$ cat config.mk
export PLATFORM = asap7
export DESIGN_NAME = cost_function_unit_flat
export DESIGN_NICKNAME = d
export VERILOG_FILES = /design/src/rtl/cost_function_unit_if.sv /design/src/rtl/cost_function_unit.sv /design/src/flat_wrapper.sv
export SDC_FILE = /design/constraint.sdc
export NUM_CORES = 1
export LEC_CHECK = 0
export ABC_AREA = 0
export BUFFER_PORTS_ARGS = -buffer_cell BUFx4_ASAP7_75t_R
export CORE_UTILIZATION = 46
export CORNER = TC
export CTS_CLUSTER_SIZE = 14
export DETAILED_ROUTE_END_ITERATION = 10
export PLACE_DENSITY_LB_ADDON = 0.08
export SETUP_SLACK_MARGIN = 2.0
export SLEW_MARGIN = 20
export SYNTH_ARGS = -nofsm -noshare
export SYNTH_HDL_FRONTEND = slang
export SYNTH_SLANG_ARGS = --single-unit
$ cat constraint.sdc
# times in ps, capacitances in fF
create_clock -name clock -period 1970 [get_ports clock]
set_input_delay 394 -clock clock [delete_from_list [all_inputs] [get_ports clock]]
set_output_delay 394 -clock clock [all_outputs]
set_load 1 [all_outputs]
$ cat src/rtl/cost_function_unit_if.sv
// Bundle between the output perceptron, the cost unit and the network training port.
// master = perceptron/network side, slave = cost_function_unit.
interface cost_function_unit_if #(
  parameter int QN       = 6,
  parameter int QM       = 11,
  parameter int ERRCNT_W = 16
);
  localparam int BITWIDTH = QN + QM + 1;

  logic                       dataReadyP;
  logic signed [BITWIDTH-1:0] networkOutput;
  logic                       modelOutput;
  logic                       countEn;
  logic                       clearErr;
  logic        [BITWIDTH-1:0] costFunc;
  logic                       newCostFunc;
  logic                       predBit;
  logic                       busy;
  logic                       overrun;
  logic        [ERRCNT_W-1:0] errCount;

  modport master (
    output dataReadyP, networkOutput, modelOutput, countEn, clearErr,
    input  costFunc, newCostFunc, predBit, busy, overrun, errCount
  );

  modport slave (
    input  dataReadyP, networkOutput, modelOutput, countEn, clearErr,
    output costFunc, newCostFunc, predBit, busy, overrun, errCount
  );
endinterface

$ cat src/rtl/cost_function_unit.sv
// PLAN-sigmoid squared-error cost unit feeding the LSTM training port.
// Optional mismatch counter enabled by defining COSTFN_ERR_COUNT_EN.
module cost_function_unit #(
  parameter int QN       = 6,
  parameter int QM       = 11,
  parameter int ERRCNT_W = 16
) (
  input logic                 clock,
  input logic                 reset,
  cost_function_unit_if.slave bus
);
  localparam int BITWIDTH = QN + QM + 1;

  localparam logic [2:0] IDLE   = 3'd0;
  localparam logic [2:0] SIG    = 3'd1;
  localparam logic [2:0] SQR    = 3'd2;
  localparam logic [2:0] HOLD   = 3'd3;
  localparam logic [2:0] STROBE = 3'd4;

  localparam logic [BITWIDTH-1:0] ONE_W   = BITWIDTH'(1 << QM);
  localparam logic [BITWIDTH-1:0] SAT_A   = BITWIDTH'(5 << QM);
  localparam logic [BITWIDTH-1:0] MID_A   = BITWIDTH'(19 << (QM - 3));
  localparam logic [BITWIDTH-1:0] OFF_HI  = BITWIDTH'(27 << (QM - 5));
  localparam logic [BITWIDTH-1:0] OFF_MID = BITWIDTH'(5 << (QM - 3));
  localparam logic [BITWIDTH-1:0] OFF_LO  = BITWIDTH'(1 << (QM - 1));
  localparam logic [BITWIDTH-1:0] MAX_POS = {1'b0, {(BITWIDTH-1){1'b1}}};
  localparam logic signed [BITWIDTH-1:0] MOST_NEG = {1'b1, {(BITWIDTH-1){1'b0}}};
  localparam logic [QM:0] ONE_S = (QM+1)'(1 << QM);
  localparam logic [QM:0] HALF_S = (QM+1)'(1 << (QM - 1));

  // Piecewise-linear sigmoid; |most negative| saturates to the largest positive magnitude.
  function automatic logic [QM:0] plan_sigmoid(input logic signed [BITWIDTH-1:0] x);
    logic [BITWIDTH-1:0] a;
    logic [BITWIDTH-1:0] y;
    logic                neg;
    neg = x[BITWIDTH-1];
    if (x == MOST_NEG)
      a = MAX_POS;
    else if (neg)
      a = $unsigned(-x);
    else
      a = $unsigned(x);
    if (a >= SAT_A)
      y = ONE_W;
    else if (a >= MID_A)
      y = (a >> 5) + OFF_HI;
    else if (a >= ONE_W)
      y = (a >> 3) + OFF_MID;
    else
      y = (a >> 2) + OFF_LO;
    return (QM+1)'(neg ? ONE_W - y : y);
  endfunction

  function automatic logic [BITWIDTH-1:0] sq_cost(input logic [QM:0] sig, input logic tgt);
    logic [QM:0]     d;
    logic [2*QM+1:0] dd;
    d  = tgt ? ONE_S - sig : sig;
    dd = (2*QM+2)'(d);
    return BITWIDTH'((dd * dd) >> QM);
  endfunction

  logic [2:0]                 state;
  logic                       rdy_q;
  logic                       start;
  logic signed [BITWIDTH-1:0] x_p0;
  logic                       tgt_p0;
  logic [QM:0]                sig_next;
  logic [QM:0]                sig_p1;
  logic [BITWIDTH-1:0]        cost_p2;
  logic                       strobe;
  logic                       pred;
  logic                       busy;
  logic                       overrun;
  logic [ERRCNT_W-1:0]        err_count;

  assign start    = bus.dataReadyP & ~rdy_q;
  assign sig_next = plan_sigmoid(x_p0);

  // Stage p0/p1 data capture (no reset: qualified by the FSM)
  always_ff @(posedge clock) begin
    if (state == IDLE && start) begin
      x_p0   <= bus.networkOutput;
      tgt_p0 <= bus.modelOutput;
    end
    if (state == SIG)
      sig_p1 <= sig_next;
  end

  always_ff @(posedge clock or posedge reset) begin
    if (reset) begin
      state   <= IDLE;
      rdy_q   <= 1'b0;
      cost_p2 <= '0;
      strobe  <= 1'b0;
      pred    <= 1'b0;
      busy    <= 1'b0;
      overrun <= 1'b0;
    end else begin
      rdy_q  <= bus.dataReadyP;
      strobe <= 1'b0;
      if (start && state != IDLE)
        overrun <= 1'b1;
      case (state)
        IDLE: begin
          if (start) begin
            state <= SIG;
            busy  <= 1'b1;
          end
        end
        SIG: begin
          pred  <= (sig_next >= HALF_S);
          state <= SQR;
        end
        // Stage p2: cost registered here so it is stable a full cycle before the strobe
        SQR: begin
          cost_p2 <= sq_cost(sig_p1, tgt_p0);
          state   <= HOLD;
        end
        HOLD: begin
          strobe <= 1'b1;
          state  <= STROBE;
        end
        STROBE: begin
          busy  <= 1'b0;
          state <= IDLE;
        end
        default: begin
          busy  <= 1'b0;
          state <= IDLE;
        end
      endcase
    end
  end

`ifdef COSTFN_ERR_COUNT_EN
  logic cnt_en_p0;

  always_ff @(posedge clock) begin
    if (state == IDLE && start)
      cnt_en_p0 <= bus.countEn;
  end

  always_ff @(posedge clock or posedge reset) begin
    if (reset)
      err_count <= '0;
    else if (bus.clearErr)
      err_count <= '0;
    else if (state == STROBE && cnt_en_p0 && (pred != tgt_p0) && (err_count != '1))
      err_count <= err_count + ERRCNT_W'(1);
  end
`else
  logic unused_ctl;
  assign unused_ctl = bus.countEn ^ bus.clearErr;
  assign err_count  = '0;
`endif

  assign bus.costFunc    = cost_p2;
  assign bus.newCostFunc = strobe;
  assign bus.predBit     = pred;
  assign bus.busy        = busy;
  assign bus.overrun     = overrun;
  assign bus.errCount    = err_count;
endmodule

$ cat src/flat_wrapper.sv
// flat-port wrapper written by rule: the top's interface ports become plain ports
module cost_function_unit_flat 
#(
  parameter int QN       = 6,
  parameter int QM       = 11,
  parameter int ERRCNT_W = 16
)
  (clock, reset, bus_dataReadyP, bus_networkOutput, bus_modelOutput, bus_countEn, bus_clearErr, bus_costFunc, bus_newCostFunc, bus_predBit, bus_busy, bus_overrun, bus_errCount);
  cost_function_unit_if #(.QN(QN), .QM(QM), .ERRCNT_W(ERRCNT_W)) bus_i ();
  input logic clock;
  input logic reset;
  input wire logic [$bits(bus_i.dataReadyP)-1:0] bus_dataReadyP;
  input wire logic [$bits(bus_i.networkOutput)-1:0] bus_networkOutput;
  input wire logic [$bits(bus_i.modelOutput)-1:0] bus_modelOutput;
  input wire logic [$bits(bus_i.countEn)-1:0] bus_countEn;
  input wire logic [$bits(bus_i.clearErr)-1:0] bus_clearErr;
  output wire logic [$bits(bus_i.costFunc)-1:0] bus_costFunc;
  output wire logic [$bits(bus_i.newCostFunc)-1:0] bus_newCostFunc;
  output wire logic [$bits(bus_i.predBit)-1:0] bus_predBit;
  output wire logic [$bits(bus_i.busy)-1:0] bus_busy;
  output wire logic [$bits(bus_i.overrun)-1:0] bus_overrun;
  output wire logic [$bits(bus_i.errCount)-1:0] bus_errCount;
  assign bus_i.dataReadyP = bus_dataReadyP;
  assign bus_i.networkOutput = bus_networkOutput;
  assign bus_i.modelOutput = bus_modelOutput;
  assign bus_i.countEn = bus_countEn;
  assign bus_i.clearErr = bus_clearErr;
  assign bus_costFunc = bus_i.costFunc;
  assign bus_newCostFunc = bus_i.newCostFunc;
  assign bus_predBit = bus_i.predBit;
  assign bus_busy = bus_i.busy;
  assign bus_overrun = bus_i.overrun;
  assign bus_errCount = bus_i.errCount;
  cost_function_unit #(.QN(QN), .QM(QM), .ERRCNT_W(ERRCNT_W)) u_core (.clock(clock), .reset(reset), .bus(bus_i));
endmodule
# == After elaboration in Yosys (flattened, before gate mapping) ==
# Cells that the tools add are included.
# classes
addsub,6
n_mul,1
n_lt_le_gt_ge,4
n_eq_ne,5
n_mux,12
bitwise,3
reduce_logical,6
# op_table
cell,count
$mux 12,5
$add 12x11->12 const B,3
$mux 18,2
$mul 12x12->24,1
$sub 12x12->12 const A,2
$eq 18x18->1 const B,1
$ge 18x12->1 const B,1
$ge 18x13->1 const B,1
$ge 18x14->1 const B,1
$neg 18->18,1
$ge 12x11->1 const B,1
$pmux 3 s4,1
$eq 3x2->1 const B,2
$eq 3x1->1 const B,1
$logic_not 3->1,1
$mux 3,1
$reduce_bool 3->1,1
$reduce_or 3->1,1
$logic_and 1x1->1,2
$mux 1,2
$ne 2x1->1 const B,1
$not 1->1,2
$pmux 1 s2,1
$reduce_and 2->1,1
$and 1x1->1,1
# totals
ff_bits,52
in_bits,24
word_cells,47

# == Logic depth before layout (Yosys ltp) ==
# Gate-level depths: netlist of run 1.
# depth
ltp_word,10
ltp_mapped,27

# == Worst setup path before layout of run 1 ==
# OpenSTA, ideal clock, no wires.
# synth_path
kind,reg-to-reg
from,register u_core.sig_p1[4]
to,"register u_core.cost_p2[10], in the netlist u_core.bus.costFunc[10]"
t_arrival_ps,901.7
t_required_ps,1961.5
slack_ps,1059.8
stages_incl_launch_ff,27
path_buffers,2
period_less_slack_ps,910.2
cell_sequence,DFFHQNx1 -> AND5x2 -> AND5x2 -> OR2x2 -> BUFx6f -> NAND2x1 -> BUFx2 -> AND2x2 -> FAx1 -> INVx1 -> FAx1 -> INVx1 -> FAx1 -> INVx1 -> FAx1 -> INVx1 -> FAx1 -> XNOR2x2 -> INVx1 -> AND2x2 -> NAND2x1 -> OR2x2 -> OR3x1 -> AND2x2 -> OA211x2 -> OR4x1 -> OA211x2
# synth_between
elab_chain_len,3
# synth_lines
item,line_no,text
from (decl),cost_function_unit.sv:68,logic [QM:0] sig_p1;
from (signal assigned),cost_function_unit.sv:86,sig_p1 <= sig_next;
$sub 12x12->12,cost_function_unit.sv:57,d = tgt ? ONE_S - sig : sig;
$mux 12 *,cost_function_unit.sv:57,
$mul 12x12->24 *,cost_function_unit.sv:59,return BITWIDTH'((dd * dd) >> QM);
to (signal assigned),cost_function_unit.sv:116,"cost_p2 <= sq_cost(sig_p1, tgt_p0);"
to (decl),cost_function_unit.sv:69,logic [BITWIDTH-1:0] cost_p2;
# Every way passes the cells marked *; elsewhere a longest branch is shown, timed or not.
# A chain may end at the register's enable or synchronous reset.

# == Final worst setup path of run 1 ==
# layout_path
from,register u_core.tgt_p0
to,"register u_core.cost_p2[10], in the netlist u_core.bus.costFunc[10]"
# layout_between
elab_chain_len,2
# layout_lines
item,line_no,text
from (decl),cost_function_unit.sv:66,logic tgt_p0;
from (signal assigned),cost_function_unit.sv:83,tgt_p0 <= bus.modelOutput;
$mux 12,cost_function_unit.sv:57,
$mul 12x12->24,cost_function_unit.sv:59,
# No other way between the ends.

==> results.md, run 1 <==
* DRC viols at 0
* Most frequent cells in the layout: INVx1, AO21x1, AND2x2
* Slew margin rel. at 35.95%
* FF+latch count, synth at 52
* Critical Path RT at roughly 2000 ps
* CP cell instances: INVx1 > NAND2x1 > OR2x2 > NAND2x1 > AND2x2 > FAx1 > FAx1 > FAx1 > INVx1 > FAx1 > INVx1 > FAx1 > OR2x2 > INVx1 > MAJx2 > AND3x1 > INVx1 > AND2x2 > OA211x2 > OR4x1 > OA211x2
* Post-Route WL at ~1900 µm
* Mapped cell area at between 100 and 150 µm²
* Area Overhead vs Synth at 5.145%
* Area of the multi-input gates at 79.14 µm²
* Sink Count at between 50 and 60
* Root Driver: BUFx4
* WS Path Type: flop to flop
* Fin crit share at roughly half
* Fill count at around 1300
* IO Pins at 62
* Starting Density at 46.44%
* First-pass GRT wire length at around 3100 µm
* Number of global-route vias before repair at 6843
* Die X at roughly 17 µm
* Initial DRC Count at between 150 and 200
* Die area at just under 300 µm²
* Die span in y at roughly 17 µm
* WL/cell at 1.809 µm
* Kind of start point of the critical path: flop
* Mean Syn Cell Area at 0.1189 µm²
* Max Clock Skew at 6.158 ps
* Maximum clock path buffer count at 2
* Grt total ovfl at 0
* Sequential share of the synthesized area at ~16%
* Critical path's slowest cell: DFFHQNx1
* RSZ-0062 raised after global routing: no
* H-tree depth at 2
* Share of layout cells above drive strength 1 at 36.27%
* DR vias at between 7000 and 8000
* Post-synth ARST share at a little over 40%
* TritonCTS Buffers at 5
* First drt pass iteration count at 2
* Distinct cells, synth at 48
* GPL Wtd Cong at between 0.5 and 0.6
* CTS clock-pin slew for the worst setup and hold paths at approximately 35 ps
* Drt via density at between 6 and 7
* Tmin final at around 990 ps
* Hold Path Origin: u_core.bus.overrun$_DFFE_PP0P_
* Pin slew with the least headroom to its limit at a little over 200 ps
* Commonest non-fill, non-tap cell in the layout: INVx1
* TritonCTS clock tree: done
* Final net count at 990
* GRT Total Usage at 7.799%
* Largest net degree at the start of global routing at 40
* Post-DRT Antenna Nets at 0
* # rows at 56
* Core area at 229.4 µm²
* YS warnings at 1
* HP Class: flop to flop
* Storage element area at about 17 µm²
* CTS resizes at 0
* Critical path's largest stage delay at roughly 110 ps
* Setup violators final at 0
* Status: finished clean
* Hold Buf Count CTS at 0
* Number of max-cap violations at 0
* Worst R2R Start: u_core.tgt_p0$_DFFE_PP_
* Hpwl dp at between 1000 and 1500 µm
* Port Buf Inserts at 38
* Max-slew violation count at 0
* Crit. End Element: flop
* Crit path from: u_core.tgt_p0$_DFFE_PP_
* Top FF cell, synth: DFFHQNx1
* Critical path arrival at between 1000 and 1500 ps
* Critical Path Fanout Max at 16
* Worst-Skew Late Latency at 64 ps
* Postcts setup bufs at 0
* Final Hold Viols at 0
* Cell count after synthesis at ~900
* N_diodes at 0
* FMAX at between 1000 and 1500 MHz
* Setup TNS at 0 ps
registers in the layout, indices dropped and copies added, names as in the netlist, 3 cells and up:
register             cells
u_core.x_p0             18
u_core.sig_p1           12
u_core.state             3
u_core.bus.costFunc     13
stage by stage:
| step | cell area (µm²) | std cells | setup slack [ps] | hold slack, ps | util [%] |
|---|---|---|---|---|---|
| finish | 112.0 | 1030 | 983.0 | 56.09 | 48.83 |
| global route | 112.0 | 1030 | 928.8 | 57.01 | 48.83 |
| CTS | 112.0 | 1030 | 974.5 | 55.33 | 48.83 |
| detailed placement | 110.5 | 1022 | 979.5 | 55.52 | 48.16 |
| global placement | 110.5 | 1022 | 983.6 | 56.92 | 48.16 |
| floorplan | 108.3 | 936 | 1060 | 53.72 | - |
cells by family after synthesis:
logic type	count (synthesis)	synth area share, %
compound gates	189	20.81
flops	52	15.96
simple gates	297	26.42
buf+inv	185	9.688
fa+ha+maj	76	12.73
xor+xnor	95	14.31
other cells	2	0.08210
per-layer routing:
layer / global-route usage (%) / vias to the layer above / wire, µm
M1: - / 2839 / -
M6: 0 / 0 / 0
M7: 0 / - / 0
M2: 17.10 / 3993 / 763
M3: 17.54 / 191 / 1001
M4: 1.281 / 44 / 60
M5: 1.569 / 0 / 38
layout make-up:
type	instances	area share, %
multi-input cells	657	70.64
flip-flops and latches	52	15.17
inverters	119	4.646
repair buffers	40	3.618
well taps	112	2.915
tie cells	42	1.640
clock buffers	7	1.236
clock inverters	1	0.1301
cell usage after synthesis (3+ instances only):
cell / number / share of area, %
BUFx6f: 3 / 0.41
AO221x1: 3 / 0.41
DFFHQNx1: 31 / 8.5
NAND2x1: 48 / 3.9
AOI21x1: 11 / 1.2
OA21x2: 30 / 2.9
AOI211x1: 5 / 0.82
AND2x2: 68 / 5.6
OR3x1: 28 / 2.3
OA31x2: 7 / 1.4
AND3x1: 44 / 3.6
OAI21x1: 18 / 2.0
AND5x1: 3 / 0.33
AO32x1: 4 / 0.44
FAx1: 49 / 9.4
NAND3x1: 11 / 1.7
OR2x2: 21 / 1.7
AOI22x1: 3 / 0.41
NOR2x1: 44 / 3.6
OR4x1: 7 / 0.67
MAJx2: 26 / 3.2
AOI221x1: 3 / 0.57
OA211x2: 21 / 2.3
XNOR2x2: 62 / 9.3
AO31x2: 7 / 1.5
BUFx2: 59 / 4.0
AND4x1: 11 / 1.1
AO21x1: 69 / 5.7
DFFASRHQNx1: 21 / 7.5
XOR2x2: 32 / 4.8
NOR3x1: 6 / 0.90
BUFx3: 3 / 0.25
INVx1: 119 / 4.9
final timing paths:
kind	endpoint	slack, ps	depth (start not counted)
max in group asynchronous	u_core.bus.costFunc[1]$_DFFE_PP0P_	1550	2
max	u_core.bus.costFunc[10]$_DFFE_PP0P_	983	21
min	u_core.bus.overrun$_DFFE_PP0P_	56	1
min in group asynchronous	u_core.bus.costFunc[7]$_DFFE_PP0P_	384	2
min reg2reg	u_core.bus.overrun$_DFFE_PP0P_	56	1
max reg2reg	u_core.bus.costFunc[10]$_DFFE_PP0P_	983	21
critical path, delay by kind of cell, from the launching register on:
family	cells	cell delay, ps
AOI/OAI and AO/OA	2	73
adders and majority gates	6	399
buffers and inverters	5	127
DFF	1	115
and+or+nand+nor	8	263
Power of run 1 is left out: the tool's default activity adds up to more than one toggle a clock period on the data nets, which glitch-free logic cannot reach.
==> inputs of run 2 (changes only) <==
==> constraint.sdc (replaced) <==
# times in ps, capacitances in fF
create_clock -name clock -period 848 [get_ports clock]
set_input_delay 169.6 -clock clock [delete_from_list [all_inputs] [get_ports clock]]
set_output_delay 169.6 -clock clock [all_outputs]
set_load 1 [all_outputs]
==> run 2 against run 1 <==
  * Sequential share of layout area shrank 0.98 points
  * Utilization grew 3.4 points
  * Routed wire length grew 4.3%
  * Cell count grew 8.0%
  * Critical path depth grew 3
  * Count of clock-buffer cells in the layout shrank 2
  * Non-clock buffer count grew 82
  * Via count grew 5.2%
  * Final area grew 6.9%
  * Flip-flop and latch count is the same
  * Worst setup slack lost 960 ps
==> results.md, run 2 (synthesis results as in run 1) <==
* Final Hold Viols at 0
* Port Buf Inserts at 38
* Crit. End Element: flop
* Largest net degree at the start of global routing at 40
* Share of layout cells above drive strength 1 at a little over two fifths
* GRT Total Usage at between 8 and 9%
* Storage element area at about 17 µm²
* WS Path Type: flop to flop
* Sink Count at between 50 and 60
* Post-Route WL at 1943 µm
* Max Clock Skew at around 7.2 ps
* WL/cell at 1.747 µm
* M3 routed WL at 1060 µm
* CTS clock-pin slew for the worst setup and hold paths at about 37 ps
* Drt via density at between 6 and 7
* Starting Density at about 46%
* TritonCTS Buffers at 5
* Critical path arrival at roughly 880 ps
* Critical Path Fanout Max at 6
* RSZ-0062 raised after global routing: yes
* GPL Wtd Cong at 0.5468
* Fin crit share at a little over nine tenths
* Die X at 17.22 µm
* H-tree depth at 2
* Maximum clock path buffer count at 2
* Top Layer Used: M5
* First-pass GRT wire length at ~3200 µm
* M2 wire length at around 770 µm
* DRC viols at 0
* Commonest non-fill, non-tap cell in the layout: INVx1
* Initial DRC Count at about 120
* Hpwl dp at roughly 1600 µm
* Cells after DPL at roughly 1100
* Final net count at about 1100
* Slew margin rel. at 37.07%
* Most frequent cells in the layout: INVx1, BUFx3, AO21x1
* Register with the most flip-flops: u_core.x_p0
* Core area at 229.4 µm²
* Kind of start point of the critical path: flop
* # rows at 56
* WL M4 at about 77 µm
* Post-DRT Antenna Nets at 0
* Fill count at around 1300
* Area Overhead vs Synth at 12.41%
* Area of the multi-input gates at 79.50 µm²
* Status: finished clean
* HP Class: flop to flop
* Fin cells at 1112
* Max reg flops at 18
* Number of global-route vias before repair at slightly above 7000
* Root Driver: BUFx4
* Pin slew with the least headroom to its limit at a little over 200 ps
* Tmin final at 821.9 ps
* IO Pins at just over 60
* Die area at slightly below 300 µm²
* Number of max-cap violations at 0
* Grt total ovfl at 0
* Critical Path RT at 911 ps
* DR vias at 7431
* Setup violators final at 0
* N_diodes at 0
* FMAX at roughly 1200 MHz
* First drt pass iteration count at 3
* Worst-Skew Late Latency at about 65 ps
* Max-slew violation count at 0
* Die span in y at about 17 µm
* TritonCTS clock tree: done
==> run 2: cell count changes in the layout (fill, tap and decap cells not counted), moves of 2 or more <==
| cell | delta |
|---|---|
| INVx2 | +3 |
| BUFx24 | -2 |
| BUFx3 | +71 |
| NAND2x1 | -2 |
| AND2x4 | +4 |
| INVx1 | -3 |
| AND2x2 | -4 |
| BUFx6f | +11 |
| NAND2x2 | +2 |
==> run 2: worst paths after layout <==
check,start,to,slack [ps],cells after the start
setup / recovery,u_core.sig_p1[3]$_DFFE_PP_,u_core.bus.costFunc[10]$_DFFE_PP0P_,26,24
hold / removal,u_core.bus.overrun$_DFFE_PP0P_,u_core.bus.overrun$_DFFE_PP0P_,55,1
setup reg to reg,u_core.sig_p1[3]$_DFFE_PP_,u_core.bus.costFunc[10]$_DFFE_PP0P_,26,24
hold reg to reg,u_core.bus.overrun$_DFFE_PP0P_,u_core.bus.overrun$_DFFE_PP0P_,55,1
max in group asynchronous,reset,u_core.state[1]$_DFFE_PP0P_,655,2
min in group asynchronous,reset,u_core.bus.costFunc[2]$_DFFE_PP0P_,157,2
==> run 2: critical path, cell delays in order, from the launching register on <==
cell and delay [ps]:
DFFHQNx1 62, AND5x2 47, BUFx6f 20, AND4x2 36, AO21x1 22, BUFx3 21
BUFx6f 18, AND2x2 24, NAND2x2 11, FAx1 57, XNOR2x2 39, XNOR2x2 38
FAx1 23, INVx1 19, FAx1 58, INVx1 18, FAx1 51, BUFx3 29
XNOR2x2 37, OR2x2 25, OR3x1 31, AND2x2 22, OA211x2 38, OR4x1 36
OA211x2 36
==> run 2: area by class of cell <==
class,instances,share of cell area (%)
Multi-Input combinational cell,657,66.38
Sequential cell,52,14.19
Timing Repair Buffer,122,9.909
Inverter,119,4.382
Tap cell,112,2.727
Tie cell,42,1.534
Clock inverter,3,0.4504
Clock buffer,5,0.4260
==> run 2: per-stage QoR <==
step                      setup TNS, ps  area (µm²)  worst slack (ps)  utilization (%)  hold WS, ps
final                                 0       119.8             26.13            52.21        55.38
after global routing             -9.483       119.8            -4.031            52.21        58.91
after CTS                             0       117.7             6.893            51.29        55.59
after detailed placement         -106.6       116.3            -16.20            50.68        55.84
after global placement           -92.41       116.3            -15.02            50.68        56.25
after floorplan                  -114.0       108.5            -36.57                -        53.72
==> run 2: repair_timing <==
item	CTS	global route
pin swaps	3	31
hold buffers	0	0
setup buffers	4	18
setup endpoints to repair	10	10
gates resized for setup	0	11
==> run 2: routing by layer <==
layer  track usage (%)  vias to the layer above
M1                   -                     3005
M2               17.42                     4181
M3               18.27                      202
M4               1.386                       43
M5               1.569                        0
M6                   0                        0
M7                   0                        -
Power of run 2 is left out for the same reason.
==> inputs of run 3 (changes only) <==
--- a/config.mk
+++ b/config.mk
@@ -5,7 +5,7 @@
 export SDC_FILE = /design/constraint.sdc
 export NUM_CORES = 1
 export LEC_CHECK = 0
-export ABC_AREA = 0
+export ABC_AREA = 1
 export BUFFER_PORTS_ARGS = -buffer_cell BUFx4_ASAP7_75t_R
 export CORE_UTILIZATION = 46
 export CORNER = TC
==> run 3 against run 2 <==
  * Count of clock-buffer cells in the layout is 1 higher
  * Clock skew is 0.96 ps lower
  * Routed wire length is 7.3% lower
  * Highest routed layer unchanged
  * Via count is 5.8% lower
  * Area after synthesis is 2.0% lower
==> results.md, run 3 <==
* Status: finished clean
* Distinct cells, synth at between 40 and 50
* Pin slew with the least headroom to its limit at about 220 ps
* Post-Route WL at about 1800 µm
* Area share of the largest cell type after synthesis at ~11%
* Worst R2R Start: u_core.sig_p1[0]$_DFFE_PP_
* Critical path's largest stage delay at around 70 ps
* Worst hold slack at approximately 67 ps
* Most instantiated cells after synthesis: INVx1, NOR2x1, AO21x1, XOR2x2, NAND2x1
* Placed inst area at roughly 110 µm²
* Port Buf Inserts at 38
* Area Overhead vs Synth at 12.40%
* GRT Total Usage at under 10%
* Critical Path RT at around 900 ps
* Mapped cell area at 104.4 µm²
* Max-slew violation count at 0
* Fill count at 1378
* Fin cells at around 1100
* Total stage count of the critical path at 27
* Tmin final at ~820 ps
* Largest net degree at the start of global routing at 40
* RSZ-0062 raised after global routing: yes
* IO Pins at 62
* Most frequent cells in the layout: INVx1, NOR2x1, AO21x1
* Mean Syn Cell Area at between 0.1 and 0.15 µm²
* Sink Count at between 50 and 60
* Crit path from: u_core.sig_p1[0]$_DFFE_PP_
* FMAX at roughly 1200 MHz
* Crit path top cell by count: FAx1
* Area of the multi-input gates at approximately 77 µm²
* Root Driver: BUFx4
* Hold Crit Depth at 2
* TritonCTS Buffers at 5
* Post-synth ARST share at around two fifths
* Drt via density at between 6 and 7
* Final Hold Viols at 0
* Kind of start point of the critical path: flop
* Hold Path Origin: u_core.bus.overrun$_DFFE_PP0P_
* Critical Path Fanout Max at 8
* FF+latch count, synth at 52
* Share of layout cells above drive strength 1 at a little under a third
* R2R cell count at 27
* Number of max-cap violations at 0
* DR vias at approximately 7000
* GPL Wtd Cong at around 0.55
* # rows at between 50 and 60
* Crit. End Element: flop
* YS warnings at 1
* Starting Density at between 40% and 50%
* H-tree depth at 2
* Top FF cell, synth: DFFHQNx1
* Cells after DPL at 1100
* Final net count at roughly 1100
* Ranking of synthesized cells by area: XOR2x2, NOR2x1, FAx1
* N_diodes at 0
* DRC viols at 0
* Die span in y at approximately 17 µm
* Cell count after synthesis at ~900
* Maximum clock path buffer count at 2
* First-pass GRT wire length at a little over 3000 µm
* Critical path's slowest cell: DFFHQNx1
* Register with the most flip-flops: u_core.x_p0
* Worst-Skew Late Latency at roughly 64 ps
* Critical path arrival at approximately 860 ps
* Die X at approximately 17 µm
* WL/cell at 1.602 µm
* Number of global-route vias before repair at roughly 6700
* Commonest non-fill, non-tap cell in the layout: INVx1
* Critical path's top delay family: simple AND/OR/NAND/NOR gates
* Slew margin rel. at between 20% and 30%
* TritonCTS clock tree: done
* Post-DRT Antenna Nets at 0
* WS Path Type: flop to flop
* Die area at approximately 290 µm²
* Fin crit share at 96.16%
* Storage element area at ~17 µm²
* Core area at roughly 220 µm²
* Synth area leader: XOR2x2
* HP Class: flop to flop
* Setup TNS at 0 ps
* Sequential share of the synthesized area at between 10% and 20%
* CTS clock-pin slew for the worst setup and hold paths at roughly 35 ps
* Hpwl dp at between 1500 and 2000 µm
* Grt total ovfl at 0
* First drt pass iteration count at 3
* Max Clock Skew at between 6 and 7 ps
* Max reg flops at 18
* Final instance area at approximately 120 µm²
* Count leader, synth: INVx1
* Setup violators final at 0
* Initial DRC Count at around 150
* Worst path buffer plus inverter count at 4
run 3: area by class of cell:
cell class              count  share of cell area [%]
multi-input cells         652                   65.81
flip-flops and latches     52                   14.49
repair buffers            101                   8.102
inverters                 160                   6.102
well taps                 110                   2.734
tie cells                  42                   1.566
clock buffers               6                  0.8078
clock inverters             2                  0.3852
run 3: metrics by stage:
stage,worst slack [ps],utilization [%]
finish,32.53,52.63
global route,-1.757,52.63
CTS,2.011,51.81
detailed placement,-20.05,51.11
floorplan,-5.598,-
global placement,-9.914,51.11
run 3: path summary, 6_finish.rpt:
path | to | slack, ps
max | u_core.bus.costFunc[10]$_DFFE_PP0P_ | 33
min | u_core.bus.overrun$_DFFE_PP0P_ | 67
max reg2reg | u_core.bus.costFunc[10]$_DFFE_PP0P_ | 33
min reg2reg | u_core.bus.overrun$_DFFE_PP0P_ | 67
max in group asynchronous | u_core.bus.costFunc[0]$_DFFE_PP0P_ | 660
min in group asynchronous | u_core.bus.costFunc[10]$_DFFE_PP0P_ | 154
run 3: cells by family after synthesis:
logic type / synth area share (%)
buffers and inverters: 10.16
AOI/OAI and AO/OA: 19.12
DFF: 16.29
xor gates and xnor gates: 14.36
adders and majority gates: 10.46
other: 0.08381
and+or+nand+nor: 29.53
run 3: metal layers:
layer / vias to the layer above / track usage (%) / wire (µm)
M1: 2852 / - / -
M2: 3889 / 18.81 / 732
M3: 217 / 17.11 / 948
M4: 39 / 1.534 / 94
M5: 0 / 0.7094 / 27
M6: 0 / 0 / 0
M7: - / 0 / 0
run 3: worst reg2reg max path, delay by kind of cell (launching register included):
kind | cells | stage delay (ps)
AND/OR/NAND/NOR | 11 | 229
flip-flops | 1 | 69
XOR/XNOR | 4 | 157
AO/OA/AOI/OAI | 4 | 67
adder cells (fa/ha/maj) | 4 | 203
buffers and inverters | 4 | 71
run 3: timing repair:
action,4_1_cts,5_1_grt
setup buffers,2,15
endpoints found under the setup margin,7,8
hold buffers,0,0
pin swaps,2,34
gates resized for setup,0,12
Power of run 3 is left out for the same reason.
